File: config.mk
export PLATFORM = asap7
export DESIGN_NAME = sequenciador_multiciclo
export DESIGN_NICKNAME = d
export VERILOG_FILES = /design/src/rtl/sequenciador_multiciclo.sv
export SDC_FILE = /design/constraint.sdc
export NUM_CORES = 1
export LEC_CHECK = 0
export ABC_AREA = 1
export BUFFER_PORTS_ARGS = -buffer_cell BUFx2_ASAP7_75t_R
export CAP_MARGIN = 25
export CELL_PAD_IN_SITES_DETAIL_PLACEMENT = 0
export CELL_PAD_IN_SITES_GLOBAL_PLACEMENT = 1
export CORE_UTILIZATION = 48
export CORNER = TC
export CTS_CLUSTER_SIZE = 16
export DETAILED_ROUTE_END_ITERATION = 16
export GPL_TIMING_DRIVEN = 0
export PLACE_DENSITY = 0.91
export SYNTH_ARGS = -nofsm -noshare
export SYNTH_HDL_FRONTEND = slang
export SYNTH_SLANG_ARGS = --single-unit
File: constraint.sdc
# times in ps, capacitances in fF
create_clock -name clk -period 1030 [get_ports clk]
set_clock_uncertainty 20 [all_clocks]
set_input_delay 309 -clock clk [delete_from_list [all_inputs] [get_ports clk]]
set_output_delay 309 -clock clk [all_outputs]
set_load 0.5 [all_outputs]
File: src/rtl/sequenciador_multiciclo.sv
// Multi-cycle instruction sequencer: walks each opcode through fetch/decode/execute/memory/writeback
// and drives the datapath strobes, with a memory-wait watchdog that latches a sticky bus error.
module sequenciador_multiciclo #(
    parameter int unsigned TIMEOUT = 255
) (
    input  logic        clk,
    input  logic        rst_n,
    input  logic        run,
    input  logic [5:0]  op_code,
    input  logic        mem_ready,
    input  logic        alu_zero,
    input  logic        alu_neg,
    output logic        pc_write,
    output logic        pc_src,
    output logic        ir_write,
    output logic        mem_read,
    output logic        mem_write,
    output logic        reg_write,
    output logic        reg_dst,
    output logic        alu_src,
    output logic        alu_op,
    output logic        mem_to_reg,
    output logic [5:0]  sinal_da_conta,
    output logic        busy,
    output logic        bus_error,
    output logic [3:0]  state,
    output logic [15:0] instret
);

    typedef enum logic [3:0] {
        IDLE   = 4'd0,
        FETCH  = 4'd1,
        DECODE = 4'd2,
        EXEC_R = 4'd3,
        EXEC_I = 4'd4,
        ADDR   = 4'd5,
        MEM_RD = 4'd6,
        MEM_WR = 4'd7,
        WB_R   = 4'd8,
        WB_I   = 4'd9,
        WB_MEM = 4'd10,
        BRANCH = 4'd11,
        JUMP   = 4'd12,
        ERROR  = 4'd15
    } stateT;

    localparam logic [7:0] TIMEOUT_CNT = 8'(TIMEOUT);
    localparam logic [5:0] ALU_ADD     = 6'b000000;
    localparam logic [5:0] ALU_SUB     = 6'b000100;

    stateT       curState;
    stateT       nextState;
    logic [7:0]  waitCnt;
    logic [15:0] instretCnt;
    logic        retire;
    logic        waitState;
    logic        timedOut;
    logic        branchTaken;

    assign waitState = (curState == FETCH) || (curState == MEM_RD) || (curState == MEM_WR);
    // A completing transfer always wins over the watchdog on the same cycle.
    assign timedOut  = (waitCnt == TIMEOUT_CNT) && !mem_ready;

    // NOTE: every register updates with <= so all flops sample the same pre-edge values;
    // the async reset branch clears the whole machine, including the counters, mid-wait.
    always_ff @(posedge clk or negedge rst_n) begin
        if (!rst_n) begin
            curState   <= IDLE;
            waitCnt    <= '0;
            instretCnt <= '0;
        end else begin
            curState <= nextState;
            if (nextState != curState)
                waitCnt <= '0;
            else if (waitState && !mem_ready)
                waitCnt <= waitCnt + 8'd1;
            if (retire)
                instretCnt <= instretCnt + 16'd1;
        end
    end

    // NOTE: defaults at the top of each combinational block keep every path assigned, so no latches.
    always_comb begin
        nextState = curState;
        retire    = 1'b0;
        unique case (curState)
            IDLE:   if (run) nextState = FETCH;
            FETCH: begin
                if (mem_ready)     nextState = DECODE;
                else if (timedOut) nextState = ERROR;
            end
            DECODE: begin
                case (op_code)
                    6'd0:                   nextState = EXEC_R;
                    6'd1:                   nextState = EXEC_I;
                    6'd2, 6'd3, 6'd4, 6'd5: nextState = BRANCH;
                    6'd6, 6'd7:             nextState = ADDR;
                    6'd8:                   nextState = JUMP;
                    default:                retire    = 1'b1;
                endcase
            end
            EXEC_R: nextState = WB_R;
            EXEC_I: nextState = WB_I;
            ADDR:   nextState = (op_code == 6'd7) ? MEM_WR : MEM_RD;
            MEM_RD: begin
                if (mem_ready)     nextState = WB_MEM;
                else if (timedOut) nextState = ERROR;
            end
            MEM_WR: begin
                if (mem_ready)     retire    = 1'b1;
                else if (timedOut) nextState = ERROR;
            end
            WB_R, WB_I, WB_MEM, BRANCH, JUMP: retire = 1'b1;
            ERROR:   nextState = ERROR;
            default: nextState = IDLE;
        endcase
        if (retire)
            nextState = run ? FETCH : IDLE;
    end

    always_comb begin
        case (op_code)
            6'd2:    branchTaken = alu_zero;
            6'd3:    branchTaken = !alu_zero;
            6'd4:    branchTaken = alu_zero || alu_neg;
            6'd5:    branchTaken = !alu_zero && !alu_neg;
            default: branchTaken = 1'b0;
        endcase
    end

    always_comb begin
        pc_write       = 1'b0;
        pc_src         = 1'b0;
        ir_write       = 1'b0;
        mem_read       = 1'b0;
        mem_write      = 1'b0;
        reg_write      = 1'b0;
        reg_dst        = 1'b0;
        alu_src        = 1'b0;
        alu_op         = 1'b0;
        mem_to_reg     = 1'b0;
        sinal_da_conta = ALU_ADD;
        case (curState)
            FETCH: begin
                mem_read = 1'b1;
                ir_write = mem_ready;
                pc_write = mem_ready;
            end
            EXEC_R: begin
                alu_op  = 1'b1;
                reg_dst = 1'b1;
            end
            WB_R: begin
                reg_write = 1'b1;
                reg_dst   = 1'b1;
                alu_op    = 1'b1;
            end
            EXEC_I, ADDR: alu_src = 1'b1;
            WB_I: begin
                reg_write = 1'b1;
                alu_src   = 1'b1;
            end
            MEM_RD: begin
                mem_read = 1'b1;
                alu_src  = 1'b1;
            end
            MEM_WR: begin
                mem_write = 1'b1;
                alu_src   = 1'b1;
            end
            WB_MEM: begin
                reg_write  = 1'b1;
                mem_to_reg = 1'b1;
            end
            BRANCH: begin
                sinal_da_conta = ALU_SUB;
                pc_src         = 1'b1;
                pc_write       = branchTaken;
            end
            JUMP: begin
                pc_write = 1'b1;
                pc_src   = 1'b1;
            end
            default: ;
        endcase
    end

    assign busy      = (curState != IDLE) && (curState != ERROR);
    assign bus_error = (curState == ERROR);
    assign state     = curState;
    assign instret   = instretCnt;

endmodule

Word level (Yosys, flattened, before mapping):

Index checks and enable logic that the tools add are counted.

* register bits after elaboration: 28
* bits of input ports: 12
* output and inout bits: 38
* logic and storage cells: 78

* eq/ne operators: 24
* reductions and logical operators: 23
* mux-type cells: 26
* add/sub/neg operators: 2

Operators with widths (count)
* one-hot mux 4 bit (10 select lines): 1
* equality test 4 bit (second input constant): 6
* equality test 6 x 3 -> 1 bit (second input constant): 4
* two-way mux 4 bit: 6
* one-hot mux 4 bit (5 select lines): 1
* adder 16 x 1 -> 16 bit (second input constant): 1
* equality test 4 x 3 -> 1 bit (second input constant): 4
* two-way mux 8 bit: 2
* equality test 6 x 2 -> 1 bit (second input constant): 2
* two-way mux 1 bit: 12
* OR reduction 5 bit: 2
* OR reduction 9 bit: 1
* adder 8 x 1 -> 8 bit (second input constant): 1
* equality test 4 x 2 -> 1 bit (second input constant): 2
* equality test 8 bit (second input constant): 1
* OR reduction 2 bit: 4
* equality test 6 x 1 -> 1 bit (second input constant): 1
* equality test 6 x 4 -> 1 bit (second input constant): 1
* logical NOT 6 bit: 1
* one-hot mux 1 bit (3 select lines): 2
* equality test 4 x 1 -> 1 bit (second input constant): 1
* logical AND 1 bit: 4
* logical NOT 4 bit: 1
* != test 4 bit: 1
* 9 further kinds: 13

Longest topological paths before layout:

Gate-level depths: netlist of the first run.

* depth in word-level cells: 8
* gate-level depth with buffers: 13
* mapped depth without buffers: 12

Least setup slack after synthesis of the first run:

OpenSTA, ideal clock, no wires.

* path type: in2out
* start: in op_code[4]
* end: out pc_write
* buffers on the path: 0
* setup slack: 222.1 ps
* stages on the path: 7
* arrival: 478.9 ps
* data required time: 701.0 ps
* path through: NOR2x1 > NAND2x1 > NOR2x1 > INVx1 > AO21x1 > AOI211x1 > OR3x1

* longest elaborated chain between the ends: 3
* elaborated cells on any way between the ends: 6
* classes of those cells: eq/ne: 4; mux: 2

Ends and longest elaborated chain
* start: declaration: RTL line 9 `input logic [5:0] op_code,`
* equality test 6 x 3 -> 1 bit / equality test 6 x 2 -> 1 bit (equally long branches): RTL line 122 `case (op_code)`
* one-hot mux 1 bit (4 select lines) (*): RTL line 122
* one-hot mux 1 bit (3 select lines) (*): RTL line 143 `case (curState)`
* end: declaration: RTL line 13 `output logic pc_write,`

Every way passes the cells marked *; elsewhere a longest branch is shown, timed or not.

Worst setup path in the final report of the first run:

Ends and elaborated chain as after synthesis.

==> results of run 1 <==
## worst max-delay path by stage
stage / end / depth (start not counted) / startpoint
2_1_floorplan: pc_write / 7 / op_code[4]
3_3_place_gp: pc_write / 9 / op_code[4]
3_5_place_dp: pc_write / 9 / op_code[4]
4_1_cts: pc_write / 9 / op_code[4]
5_1_grt: pc_write / 9 / op_code[4]
6_report: pc_write / 9 / op_code[4]
## area by class of cell
cell class	instances	area [um2]	share of cell area, %
Inverter	48	2.29	5.25
Multi-Input combinational cell	207	22.4	51.4
Tie cell	33	1.44	3.31
Clock buffer	3	0.219	0.502
Tap cell	64	1.87	4.28
Sequential cell	28	10.6	24.3
Buffer	12	1.47	3.38
Clock inverter	1	0.0729	0.167
Timing Repair Buffer	44	3.21	7.36
## cell families after synthesis
| kind of cell | Yosys count |
|---|---|
| and+or+nand+nor | 146 |
| other | 2 |
| DFF | 28 |
| buffers and inverters | 60 |
| AOI/OAI and AO/OA | 44 |
| xor gates and xnor gates | 17 |
## placed cells by master, fill, tap and decap left out, drive strengths merged
master | netlist | layout
AND2 | 6 | 6
AND3 | 8 | 8
AND4 | 1 | 1
AND5 | 1 | 1
AO21 | 8 | 8
AO22 | 1 | 1
AOI21 | 11 | 11
AOI211 | 2 | 2
AOI221 | 1 | 1
BUF | 12 | 59
DFFASRHQN | 28 | 28
INV | 48 | 49
NAND2 | 38 | 38
NAND3 | 10 | 10
NOR2 | 62 | 62
NOR3 | 9 | 9
OA21 | 5 | 5
OAI21 | 16 | 16
OR2 | 2 | 2
OR3 | 8 | 8
OR4 | 1 | 1
TIEHI | 1 | 28
TIELO | 1 | 5
XNOR2 | 1 | 1
XOR2 | 16 | 16
## sequential cells by signal (all words and copies together), names as in the netlist
register / cells
instret: 16
waitCnt: 8
state: 4
## through the flow
stage	cell area [um2]	power, W	std cells	utilization, %	hold slack (ps)
2_1_floorplan	38.2	0.000133	328	-	36.2
3_3_place_gp	43.3	0.000156	436	57.6	38.2
3_5_place_dp	43.3	0.000157	436	57.6	38.7
4_1_cts	43.6	0.000170	440	58.0	36.8
5_1_grt	43.6	0.000176	440	58.0	39.3
6_report	43.6	0.000169	440	58.0	36.9
## per-layer routing
| metal | global-route usage, % | routed length (um) | vias up | share of wire (%) |
|---|---|---|---|---|
| M7 | 0 | 0 | - | 0 |
| M3 | 14.5 | 308 | 110 | 48 |
| M6 | 0 | 0 | 0 | 0 |
| M1 | - | - | 1044 | - |
| M4 | 2.19 | 52 | 30 | 8.2 |
| M5 | 1.30 | 24 | 0 | 3.8 |
| M2 | 16.1 | 252 | 1349 | 40 |
## where the power goes
part / total [W] / switching (W) / internal, W
registers: 0.0000390 / 0.00000540 / 0.0000336
clock network: 0.0000136 / 0.0000101 / 0.00000347
logic: 0.000116 / 0.0000689 / 0.0000474
==> impl_metrics.csv, run 1 <==
group,metric,value,unit
worst_setup_path,worstPathArrival,526,ps
route,wl,637,um
cts,postCtsResizedCells,0,
yosys,synth_fa_ha_area_share,0,%
worst_hold_path,min_path_type,"reg2reg",
cts,cts.clk_slew.worst_paths,51,ps
worst_setup_path,path_buf_inv,3,
pwr,peakVddDrop,0.00135,V
cells_and_area,num_antenna_cells,0,
yosys,yosysMostFrequentCell,"NOR2x1",
global_route,grt_usage,7.03,%
yosys,synthSimpleGateAreaFrac,39.7,%
timing,fin_crit_sh,83.1,%
worst_setup_path,cpPeakStageDelay,42,ps
yosys,synth_xor_area_share,7.39,%
yosys,synthesis.area,36.9,um2
floorplan,fp.coreArea,75.1,um2
yosys,synth_common_cells,"NOR2x1 (61), INVx1 (42), NAND2x1 (32)",
yosys,yosysTopAreaCellShare,28.8,%
pwr,cellLeakagePower,32.6,nW
yosys,synth_ff_type,"DFFASRHQNx1",
route,wl_per_cell,1.45,um
global_route,grt_max_degree,29,
route,via_per_inst,5.76,
route,drtPass1Iterations,3,
worst_hold_path,min_to,"instret[8]",
floorplan,fp.dieW,10.8,um
placement,dp_hpwl,527,um
timing,setup_viol,0,
cts,postCtsHoldBufs,0,
yosys,yosysWarnings,1,
run,drv_cap,0,
cts,cts_sinks,28,
floorplan,die_y,10.8,um
route,drtAntennaViolNets,0,
worst_setup_path,timing.rr.start,"state[0]",
timing,fmax,1170,MHz
pwr,p_per_area,3880,nW/um2
global_route,grt_pass1_wl,1060,um
placement,gp_congestion,0.565,
yosys,synth-compound-area-share,13.7,%
yosys,synth_comb_area_leader,"simple AND/OR/NAND/NOR gates",
floorplan,num_io_pins,50,
route,vias,2533,
cells_and_area,drive_above_1_share,27.7,%
floorplan,initial_core_util,49.1,%
yosys,synth.distinct_cells,32,
worst_setup_path,path_class,"in2out",
worst_setup_path,crit_chain,"BUFx2 > NOR2x1 > NAND2x1 > NOR2x1 > INVx1 > AO21x1 > AOI211x1 > OR3x1 > BUFx2",
timing,worstMarginPinSlew,122,ps
timing,slew_viol_final,0,
global_route,grt_pass1_vias,2506,
floorplan,die_area,116,um2
worst_setup_path,cp-start-kind,"input pin",
yosys,yosys.area.top_type,"DFFASRHQNx1",
cts,clockRootBuffer,"BUFx2",
cts,cts_tree,"built",
worst_setup_path,cp_top_family,"simple AND/OR/NAND/NOR gates",
timing,min_period,855,ps
floorplan,rows,32,
worst_setup_path,slowest_stage,"NAND2x1",
cts,htree_levels,1,
worst_setup_path,cp-end-kind,"primary output",
yosys,synth_area_leaders,"DFFASRHQNx1 (29%), NOR2x1 (14%), NAND2x1 (7.6%)",
worst_setup_path,r2r_end,"waitCnt[0]",
worst_setup_path,worst_ep_required_time,701,ps
global_route,grt-ovfl-total,0,
cells_and_area,fin_nets,389,
cells_and_area,n_fill_cell,432,
yosys,netlist_instances,297,
yosys,avgSynthCellArea,0.124,um2
route,post-route-drc-count,0,
timing,setup_ws,175,ps
cts,clk_latency,54,ps
timing,finalSetupTns,0,ps
timing,slew_headroom,61.7,%
yosys,synth_seq_cells,28,
placement,io_buffers,44,
cts,postCtsSetupBuffers,0,
status,outcome,"finished clean",
worst_setup_path,worstPathMaxFanout,7,
route,first_iter_violations,33,
timing,final-hold-violation-count,0,
yosys,yosysSeqAreaShare,28.8,%
placement,place_ws,173,ps
timing,rsz0062_at_grt,"no",
cts,cts_max_path_buffers,2,
worst_hold_path,hp-start,"instret[8]",
yosys,synthArstFlopShare,100,%
worst_setup_path,reg2regPathDepth,12,
cts,cts_buffers,3,
worst_setup_path,r2r_setup_slack,624,ps
worst_hold_path,hold_depth,1,
cells_and_area,area_growth,18.2,%
Note: power is estimated with default switching activity, not from simulation.
==> run 2, diff against run 1 <==
--- a/config.mk
+++ b/config.mk
@@ -10,12 +10,12 @@
 export CAP_MARGIN = 25
 export CELL_PAD_IN_SITES_DETAIL_PLACEMENT = 0
 export CELL_PAD_IN_SITES_GLOBAL_PLACEMENT = 1
-export CORE_UTILIZATION = 48
+export CORE_UTILIZATION = 45
 export CORNER = TC
 export CTS_CLUSTER_SIZE = 16
 export DETAILED_ROUTE_END_ITERATION = 16
 export GPL_TIMING_DRIVEN = 0
-export PLACE_DENSITY = 0.91
+export PLACE_DENSITY = 0.87
 export SYNTH_ARGS = -nofsm -noshare
 export SYNTH_HDL_FRONTEND = slang
 export SYNTH_SLANG_ARGS = --single-unit
==> constraint.sdc (replaced) <==
# times in ps, capacitances in fF
create_clock -name clk -period 820 [get_ports clk]
set_clock_uncertainty 20 [all_clocks]
set_input_delay 246 -clock clk [delete_from_list [all_inputs] [get_ports clk]]
set_output_delay 246 -clock clk [all_outputs]
set_load 0.5 [all_outputs]
==> run 2 against run 1 <==
Effect of this change: critical path depth unchanged; combinational power up 26%; sequential share of layout area about the same; die area increased by 5.4%; sequential power increased by 25%; final cell count grew 0.45%; first-iteration DRC count grew 120%; non-clock buffer count is the same; sequential cell count stayed put; worst setup slack got worse by 85 ps; via count shrank 0.87%; clock power increased by 24%; critical path type unchanged.
==> impl_metrics.csv, run 2 (synthesis results as in run 1) <==
group,metric,value,unit
cts,cts_buffers,3,
floorplan,num_io_pins,50,
route,first_iter_violations,71,
floorplan,die_y,11.1,um
route,post-route-drc-count,0,
status,outcome,"finished clean",
timing,final-hold-violation-count,0,
cells_and_area,largest_reg_flops,16,
route,highest_layer,"M5",
cells_and_area,area_growth,18.4,%
timing,rsz0062_at_grt,"no",
placement,io_buffers,44,
worst_setup_path,cp-end-kind,"primary output",
worst_setup_path,worstPathMaxFanout,7,
timing,worstMarginPinSlew,126,ps
cts,clk_latency,54,ps
cts,cts.clk_slew.worst_paths,51,ps
cells_and_area,final_common_cell,"NOR2x1",
cts,clockRootBuffer,"BUFx2",
placement,dpl_cell_area,43.4,um2
cells_and_area,drive_above_1_share,27.7,%
worst_hold_path,min_path_type,"reg2reg",
cts,cts_sinks,28,
worst_hold_path,min_to,"instret[8]",
cells_and_area,num_antenna_cells,0,
placement,dp_hpwl,535,um
worst_setup_path,worst_ep_required_time,554,ps
floorplan,fp.coreArea,80.4,um2
worst_setup_path,timing.rr.start,"state[0]",
global_route,grt_max_degree,29,
pwr,p_per_area,4850,nW/um2
route,wl_per_cell,1.45,um
worst_setup_path,r2r_setup_slack,415,ps
placement,gp_congestion,0.556,
floorplan,initial_core_util,45.9,%
placement,place_ws,88.7,ps
cts,postCtsResizedCells,0,
pwr,peakVddDrop,0.00184,V
route,drtPass1Iterations,3,
timing,hold_slack,37.2,ps
cts,htree_levels,1,
route,vias,2511,
global_route,grt_pass1_wl,1070,um
worst_setup_path,path_class,"in2out",
timing,fmax,1370,MHz
route,drtAntennaViolNets,0,
cts,cts_tree,"built",
floorplan,die_area,122,um2
worst_setup_path,cp-start-kind,"input pin",
global_route,grt-ovfl-total,0,
timing,slew_headroom,60.5,%
worst_setup_path,reg2regPathDepth,12,
run,drv_cap,0,
worst_hold_path,hold_depth,1,
floorplan,rows,33,
route,wl_m4,43,um
cells_and_area,layout_common_cells,"NOR2x1 (61), BUFx2 (54), INVx1 (42), NAND2x1 (32)",
cells_and_area,finalInstanceArea,43.7,um2
cells_and_area,fin_nets,389,
pwr,total_power,0.000212,W
global_route,grt_usage,6.53,%
route,routed-wl-m3,314,um
cts,postCtsHoldBufs,0,
timing,finalSetupTns,0,ps
floorplan,fp.dieW,11.1,um
timing,slew_viol_final,0,
timing,fin_crit_sh,89.0,%
route,wl,641,um
timing,min_period,730,ps
cts,cts_max_path_buffers,2,
timing,setup_viol,0,
worst_setup_path,worstPathArrival,464,ps
worst_setup_path,r2r_end,"waitCnt[3]",
cts,postCtsSetupBuffers,0,
route,wl_m2,262,um
worst_hold_path,hp-start,"instret[8]",
pwr,cellLeakagePower,32.6,nW
route,via_per_inst,5.68,
global_route,grt_pass1_vias,2471,
timing,setup_ws,89.8,ps
[run 2: cell counts in the layout (fill, tap and decap cells not counted)]
Identical to the previous run, type by type.
[run 2: per-layer routing]
metal | track usage (%) | up-vias
M3 | 13.4 | 93
M7 | 0 | -
M1 | - | 1044
M2 | 15.1 | 1341
M4 | 2.04 | 33
M5 | 1.26 | 0
M6 | 0 | 0
[run 2: power breakdown]
group	total [W]	switching (W)	internal (W)	leakage, nW
Clock	0.0000169	0.0000125	0.00000436	0.281
Combinational	0.000146	0.0000865	0.0000596	27.9
Sequential	0.0000489	0.00000670	0.0000422	4.38
[run 2: critical path, cell delays in order]
cell and delay (ps):
BUFx2 14, NOR2x1 31, NAND2x1 42, NOR2x1 30, INVx1 14, AO21x1 20
AOI211x1 18, OR3x1 29, BUFx2 19
[run 2: through the flow]
| step | instances | utilization (%) |
|---|---|---|
| 2_1_floorplan | 328 | - |
| 3_3_place_gp | 438 | 54.0 |
| 3_5_place_dp | 438 | 54.0 |
| 4_1_cts | 442 | 54.3 |
| 5_1_grt | 442 | 54.3 |
| 6_report | 442 | 54.3 |
[run 2: worst max path at each step]
stage	from	to	slack (ps)	depth (start not counted)
CTS	op_code[4]	pc_write	89	9
global route	op_code[4]	pc_write	80	9
floorplan	op_code[4]	pc_write	138	7
global placement	op_code[4]	pc_write	90	9
finish	op_code[4]	pc_write	90	9
detailed placement	op_code[4]	pc_write	89	9
[run 2: area by class of cell]
| type | count | area (um2) |
|---|---|---|
| plain buffers | 12 | 1.47 |
| clock buffers | 3 | 0.219 |
| clock inverters | 1 | 0.0729 |
| fillers | 482 | 36.7 |
| inverters | 48 | 2.29 |
| multi-input cells | 207 | 22.4 |
| flip-flops and latches | 28 | 10.6 |
| well taps | 66 | 1.92 |
| tie cells | 33 | 1.44 |
| repair buffers | 44 | 3.21 |
==> run 3, diff against run 2 <==
--- a/config.mk
+++ b/config.mk
@@ -10,12 +10,13 @@
 export CAP_MARGIN = 25
 export CELL_PAD_IN_SITES_DETAIL_PLACEMENT = 0
 export CELL_PAD_IN_SITES_GLOBAL_PLACEMENT = 1
-export CORE_UTILIZATION = 45
+export CORE_UTILIZATION = 40
 export CORNER = TC
+export CTS_CLUSTER_DIAMETER = 20
 export CTS_CLUSTER_SIZE = 16
 export DETAILED_ROUTE_END_ITERATION = 16
 export GPL_TIMING_DRIVEN = 0
-export PLACE_DENSITY = 0.87
+export PLACE_DENSITY = 0.77
 export SYNTH_ARGS = -nofsm -noshare
 export SYNTH_HDL_FRONTEND = slang
 export SYNTH_SLANG_ARGS = --single-unit
==> run 3 against run 2 <==
Effect of this change: routed wire length up 1.6%; global-route usage is 0.41 points lower; die area rose by 10%; final cell count up 0.90%; non-clock buffer count did not move; critical path type unchanged; highest routed layer unchanged.
==> impl_metrics.csv, run 3 (synthesis results as in run 1) <==
group,metric,value,unit
timing,worstMarginPinSlew,126,ps
cells_and_area,final_common_cell,"NOR2x1",
run,drv_cap,0,
cts,postCtsResizedCells,0,
placement,io_buffers,44,
cells_and_area,n_fill_cell,512,
placement,dp_hpwl,541,um
global_route,grt_usage,6.12,%
cts,postCtsSetupBuffers,0,
floorplan,fp.dieW,11.6,um
floorplan,rows,35,
pwr,peakVddDrop,0.00191,V
floorplan,initial_core_util,40.8,%
route,wl,651,um
placement,gp_congestion,0.562,
cells_and_area,fin_nets,389,
cells_and_area,num_antenna_cells,0,
route,wl_per_cell,1.46,um
cells_and_area,area_growth,18.7,%
cts,clk_latency,54,ps
worst_setup_path,worstPathMaxFanout,7,
timing,fmax,1370,MHz
route,first_iter_violations,35,
route,vias,2537,
pwr,cellLeakagePower,32.6,nW
cts,htree_levels,1,
route,post-route-drc-count,0,
worst_setup_path,cp-end-kind,"primary output",
worst_setup_path,worst_ep_required_time,554,ps
global_route,grt_max_degree,29,
timing,finalSetupTns,0,ps
cells_and_area,largest_reg_flops,16,
cells_and_area,utilization,48.5,%
route,drtPass1Iterations,3,
global_route,grt_pass1_vias,2443,
cts,cts_sinks,28,
worst_setup_path,cp-start-kind,"input pin",
cells_and_area,drive_above_1_share,27.7,%
worst_setup_path,worstPathArrival,465,ps
route,via_per_inst,5.69,
floorplan,num_io_pins,50,
pwr,total_power,0.000212,W
timing,min_period,731,ps
worst_hold_path,min_path_type,"reg2reg",
timing,fin_crit_sh,89.1,%
timing,final-hold-violation-count,0,
floorplan,die_area,135,um2
route,drtAntennaViolNets,0,
global_route,grt-ovfl-total,0,
pwr,p_per_area,4840,nW/um2
cts,clockRootBuffer,"BUFx2",
status,outcome,"finished clean",
timing,slew_headroom,60.6,%
cts,cts_tree,"built",
cts,postCtsHoldBufs,0,
timing,slew_viol_final,0,
cts,cts_max_path_buffers,2,
worst_setup_path,path_class,"in2out",
floorplan,die_y,11.6,um
global_route,grt_pass1_wl,1120,um
cts,cts.clk_slew.worst_paths,50,ps
cts,cts_buffers,3,
timing,setup_viol,0,
cells_and_area,multi_input_area,22.4,um2
cells_and_area,seqCellArea,10.6,um2
cells_and_area,layout_common_cells,"NOR2x1 (61), BUFx2 (54), INVx1 (42), NAND2x1 (32)",
timing,rsz0062_at_grt,"no",
floorplan,fp.coreArea,90.3,um2
==> run 3: worst paths after layout <==
kind	from	to	slack (ps)	cells past startpoint
max	op_code[4]	pc_write	89	9
min	instret[8]	instret[8]	38	1
max reg2reg	state[0]	waitCnt[1]	416	12
min reg2reg	instret[8]	instret[8]	38	1
max in group asynchronous	rst_n	state[3]	564	1
min in group asynchronous	rst_n	instret[10]	180	1
==> run 3: critical path: stages <==
cell,delay (ps)
BUFx2,14
NOR2x1,31
NAND2x1,42
NOR2x1,29
INVx1,13
AO21x1,20
AOI211x1,18
OR3x1,30
BUFx2,19
==> run 3: report_power, final <==
group | total (W) | leakage (nW) | switching, W | internal, W
clock network | 0.0000169 | 0.281 | 0.0000125 | 0.00000436
logic | 0.000146 | 27.9 | 0.0000865 | 0.0000596
registers | 0.0000489 | 4.38 | 0.00000664 | 0.0000422
total | 0.000212 | 32.6 | 0.000106 | 0.000106
==> run 3: routing by layer <==
layer / global-route usage (%) / wire, um
M4: 1.60 / 45
M5: 1.41 / 26
M3: 12.4 / 314
M6: 0 / 0
M2: 14.4 / 264
M7: 0 / 0
==> run 3: layout make-up <==
| class | count | share of cell area, % |
|---|---|---|
| multi-input combinational | 207 | 51.2 |
| sequential | 28 | 24.3 |
| timing repair buffer | 44 | 7.33 |
| inverter | 48 | 5.23 |
| tap | 70 | 4.66 |
| buffer | 12 | 3.36 |
| tie | 33 | 3.30 |
| clock buffer | 3 | 0.500 |
| clock inverter | 1 | 0.167 |
==> run 3: through the flow <==
step                      hold slack, ps  cell area, um2  cells  setup slack, ps
final                               37.9            43.8    446             89.4
after global routing                41.2            43.8    446             76.9
after CTS                           38.1            43.8    446             87.7
after detailed placement            39.8            43.5    442             87.9
after global placement              38.3            43.5    442             89.0
after floorplan                     36.2            38.2    328              138
